### config.mk
export PLATFORM = ihp-sg13g2
export DESIGN_NAME = fetch_stage
export DESIGN_NICKNAME = d
export VERILOG_FILES = /design/src/rtl/fetch_stage.sv
export SDC_FILE = /design/constraint.sdc
export NUM_CORES = 2
export LEC_CHECK = 0
export BUFFER_PORTS_ARGS = -buffer_cell sg13g2_buf_2
export CORE_ASPECT_RATIO = 0.7
export CORE_MARGIN = 24
export CORE_UTILIZATION = 30
export DETAILED_ROUTE_END_ITERATION = 8
export MAX_ROUTING_LAYER = Metal4
export SLEW_MARGIN = 10
export SYNTH_ARGS = -nofsm -noshare
export SYNTH_HDL_FRONTEND = slang
export SYNTH_MEMORY_MAX_BITS = 65536
export SYNTH_SLANG_ARGS = --single-unit
export TNS_END_PERCENT = 5
### constraint.sdc
create_clock -name clk -period 3.25 [get_ports clk]
set_input_delay 0.325 -clock clk [delete_from_list [all_inputs] [get_ports clk]]
set_output_delay 0.325 -clock clk [all_outputs]
set_load 0.005 [all_outputs]
### src/rtl/fetch_stage.sv
// Instruction fetch stage: synchronous instruction memory, fetch/decode register, halt detection and run-cycle counter.
// Optional macro FETCH_FLUSH_COUNT_EN adds a saturating flush_count output.
module fetch_stage #(
  parameter int unsigned instr_width = 9,
  parameter int unsigned data_width  = 9,
  parameter logic [data_width-1:0] halt_word = data_width'(9'h1FF),
  parameter int unsigned cnt_width   = 16
) (
  input  logic                   clk,
  input  logic                   rst,
  input  logic                   start,
  input  logic [instr_width-1:0] pc_in,
  input  logic                   taken,
  input  logic                   stall,
  input  logic                   load_en,
  input  logic [instr_width-1:0] load_addr,
  input  logic [data_width-1:0]  load_data,
  output logic [data_width-1:0]  instr_out,
  output logic [instr_width-1:0] instr_pc,
  output logic                   instr_valid,
  output logic                   done,
  output logic [cnt_width-1:0]   cycle_count
`ifdef FETCH_FLUSH_COUNT_EN
  ,
  output logic [7:0]             flush_count
`endif
);

  localparam int unsigned depth = 1 << instr_width;

  typedef enum logic [1:0] {IDLE, RUN, HALT} state_t;

  state_t                  state;
  logic [data_width-1:0]   mem [depth];
  logic [data_width-1:0]   rd_word;

  // Read is sampled into instr_out on the edge, so a colliding write is seen only afterwards.
  assign rd_word = mem[pc_in];

  // Program load is only accepted while the core is not running.
  always_ff @(posedge clk) begin
    if (load_en && state != RUN) mem[load_addr] <= load_data;
  end

  always_ff @(posedge clk or posedge rst) begin
    if (rst) begin
      state       <= IDLE;
      instr_out   <= '0;
      instr_pc    <= '0;
      instr_valid <= 1'b0;
      done        <= 1'b0;
      cycle_count <= '0;
`ifdef FETCH_FLUSH_COUNT_EN
      flush_count <= '0;
`endif
    end else begin
      case (state)
        IDLE: begin
          if (start) begin
            state       <= RUN;
            instr_valid <= 1'b0;
            done        <= 1'b0;
            cycle_count <= '0;
`ifdef FETCH_FLUSH_COUNT_EN
            flush_count <= '0;
`endif
          end
        end
        RUN: begin
          if (start) begin
            instr_valid <= 1'b0;
            done        <= 1'b0;
            cycle_count <= '0;
`ifdef FETCH_FLUSH_COUNT_EN
            flush_count <= '0;
`endif
          end else begin
            if (cycle_count != '1) cycle_count <= cycle_count + cnt_width'(1);
            // Taken branch squashes the fetch even while stalled.
            if (taken) begin
              instr_out   <= '0;
              instr_pc    <= pc_in;
              instr_valid <= 1'b0;
`ifdef FETCH_FLUSH_COUNT_EN
              if (flush_count != 8'hFF) flush_count <= flush_count + 8'd1;
`endif
            end else if (!stall) begin
              instr_out   <= rd_word;
              instr_pc    <= pc_in;
              instr_valid <= 1'b1;
              if (rd_word == halt_word) state <= HALT;
            end
          end
        end
        HALT: begin
          if (start) begin
            state       <= RUN;
            instr_valid <= 1'b0;
            done        <= 1'b0;
            cycle_count <= '0;
`ifdef FETCH_FLUSH_COUNT_EN
            flush_count <= '0;
`endif
          end else begin
            instr_valid <= 1'b0;
            done        <= 1'b1;
          end
        end
        default: state <= IDLE;
      endcase
    end
  end

endmodule

==> impl_metrics.ini <==
[run_status]
status = finished with violations
violations = max-fanout violations, negative setup slack

[cts]
path_clk_slew_ps = 20
clock_sinks = 4646
cts_tree = done
worstSkewPairLatency_ps = 590
htree_num_levels = 7
cts_buffers = 778
clockBufferDepth = 5
cts_root_buffer = buf_16

[global_route]
grt_pass1_wl_mm = 1470
overflow = 0
grt_max_degree = 17
grt_pass1_vias = 150352
grt_use_total_pct = 12.9
use_metal3_pct = 19.4
grtUsagemetal4_pct = 0.197
grtUsagemetal2_pct = 17.7
antenna_found_initial = 24
top_usage_layer = Metal3

[worst_setup_path]
cp_data_required_time_ps = 3720
startpoint_type = input port
critPathMaxFanout = 8
reg2reg_slack_ps = 180
crit_type = input port to register
crit_arrival_ps = 3950
cp-end-kind = register

[placed_design]
place.gp.congestion = 0.683
dp_hpwl_mm = 852
portBuffers = 68

[die]
core_area_um2 = 1310000
io_pins = 69
rows = 253
die_w_mm = 1.42
dieArea_um2 = 1430000
taps = 0
start_util_pct = 30.1
die_h_mm = 1.01

[logic_synthesis]
synth-seq-cells = 4646
synth.largest_area_cell = dfrbpq_1
synth_area_leaders = dfrbpq_1 58%, mux2_1 22%, mux4_1 9.9%, buf_1 1.7%, buf_8 1.3%
ys_types = 37
seq_area_frac_synth_pct = 57.5
syn-instance-count = 14841
synthesis.area_um2 = 396000
synth.top_cell.area_share_pct = 57.5
avgSynthCellArea_um2 = 26.7
synth_flop_cell = dfrbpq_1
synth_warnings = 1

[timing]
finClkSkew_ps = 32.8
final_hold_viol_count = 0
drv_fanout = 10
slew_viol_final = 0
timing.final.crit_share_pct = 107
finalCriticalPeriod_ps = 3490
fin_ws_ps = -237
slew-limit-headroom_pct = 60.4
tns_ps = -582
setup_violations = 3
worst_pin_slew_ps = 993
max_freq_mhz = 287

[routing]
drt_wl_total_mm = 1090
vias = 139244
routedLengthmetal2_mm = 446
drc_errors = 0
wl_metal4_mm = 30.7
drtPass1Iterations = 5
wl_per_cell_um = 50.2
via_per_inst = 6.43
route.metal3.wl_mm = 610
drt_iter0_markers = 9076
ant_nets = 0

[power]
cellPowerDensity_nw_per_um2 = 294
p_total_mw = 141
leakagePower_nw = 55400
worst_ir_drop_vdd_mv = 9.93

[run]
cap_violations = 0

[worst_hold_path]
hold_path_class = register to register

[layout]
final_cell_mix = 4,788 x mux2_1, 4,646 x dfrbpq_1, 4,608 x tiehi, 1,721 x buf_1, 1,033 x mux4_1
area_growth_pct = 21.4
fin_nets = 21605
final_common_cell = mux2_1
drive_above_1_share_pct = 10.1
finish.utilization_pct = 36.6
## final timing paths
| kind | start | to | cells past startpoint |
|---|---|---|---|
| setup / recovery | pc_in[1] | state[0] | 18 |
| hold / removal | instr_pc[4] | instr_pc[4] | 2 |
| setup reg to reg | mem[113][0] | state[0] | 12 |
| hold reg to reg | instr_pc[4] | instr_pc[4] | 2 |
| max in group asynchronous | rst | instr_out[8] | 5 |
| min in group asynchronous | rst | instr_pc[6] | 3 |
## state kept, by name, indices dropped and copies added (netlist names)
| name | count |
|---|---|
| cycle_count | 16 |
| done | 1 |
| instr_out | 9 |
| instr_pc | 9 |
| instr_valid | 1 |
| mem | 4608 |
| state | 2 |
## timing repair
item                       in CTS  in global routing
setup endpoints to repair       2                  2
setup buffers                   0                  4
gates resized for setup         8                 16
hold endpoints to repair       62                  0
pin swaps                       4                  9
hold buffers                   16                  0
## layout make-up
cell class,count,area [um2]
antenna,37,201
clock buffer,837,38000
clock inverter,1,7.26
fill,77713,833000
inverter,26,145
multi-input combinational,8441,150000
sequential,4646,228000
tie,4608,33400
timing repair buffer,3071,31100
## through the flow
step | hold WS [ps] | worst slack, ps | area, um2 | instances
6_report | 283 | -237 | 480000 | 21667
5_1_grt | 67.6 | -8.71 | 480000 | 21639
4_1_cts | 21.4 | 66.1 | 480000 | 21626
3_5_place_dp | 280 | -1230 | 442000 | 20772
3_3_place_gp | 274 | -1360 | 442000 | 20771
2_1_floorplan | 270 | 933 | 429000 | 19448
## report_power, final
part           internal [mW]  switching (mW)
Sequential              78.1           0.159
Clock                   37.5            19.0
Combinational           2.56            3.97
## cell families (layout without fill, tap and decap cells)
family	Yosys count	in the layout	share of synthesized area [%]
AOI/OAI and AO/OA	984	984	2.58
other	1	4645	0.00183
buffers and inverters	1753	3935	4.63
muxes	5821	5821	31.9
DFF	4646	4646	57.5
and+or+nand+nor	1636	1636	3.39
## routing by layer
metal / vias up / part of all wire, %
Metal1: 67779 / -
Metal2: 68241 / 41
Metal3: 3224 / 56
Metal4: 0 / 2.8
Metal5: - / 0
## synth_stat cells, drive strengths merged, types with 7 or more instances
master / n
dfrbpq: 4646
nor4: 22
or3: 7
nor2b: 32
nor3: 60
mux2: 4788
nand3: 101
nor2: 584
nand2: 363
nand3b: 7
nand2b: 304
buf: 1727
or2: 23
a21oi: 141
mux4: 1033
a22oi: 281
nand4: 59
a21o: 27
a221oi: 123
and2: 58
o21ai: 412
inv: 26
## critical path, cell delays in order
cell,delay [ps]
buf_2,150
buf_8,130
buf_1,100
nor2b_1,290
buf_8,210
buf_4,210
buf_1,150
a22oi_1,150
and3_1,240
a221oi_1,240
buf_4,210
nor2_1,90
a221oi_1,270
nand2_1,150
nor4_2,180
nand4_1,500
buf_8,200
a21o_1,120
(Power assumes the default switching activity.)
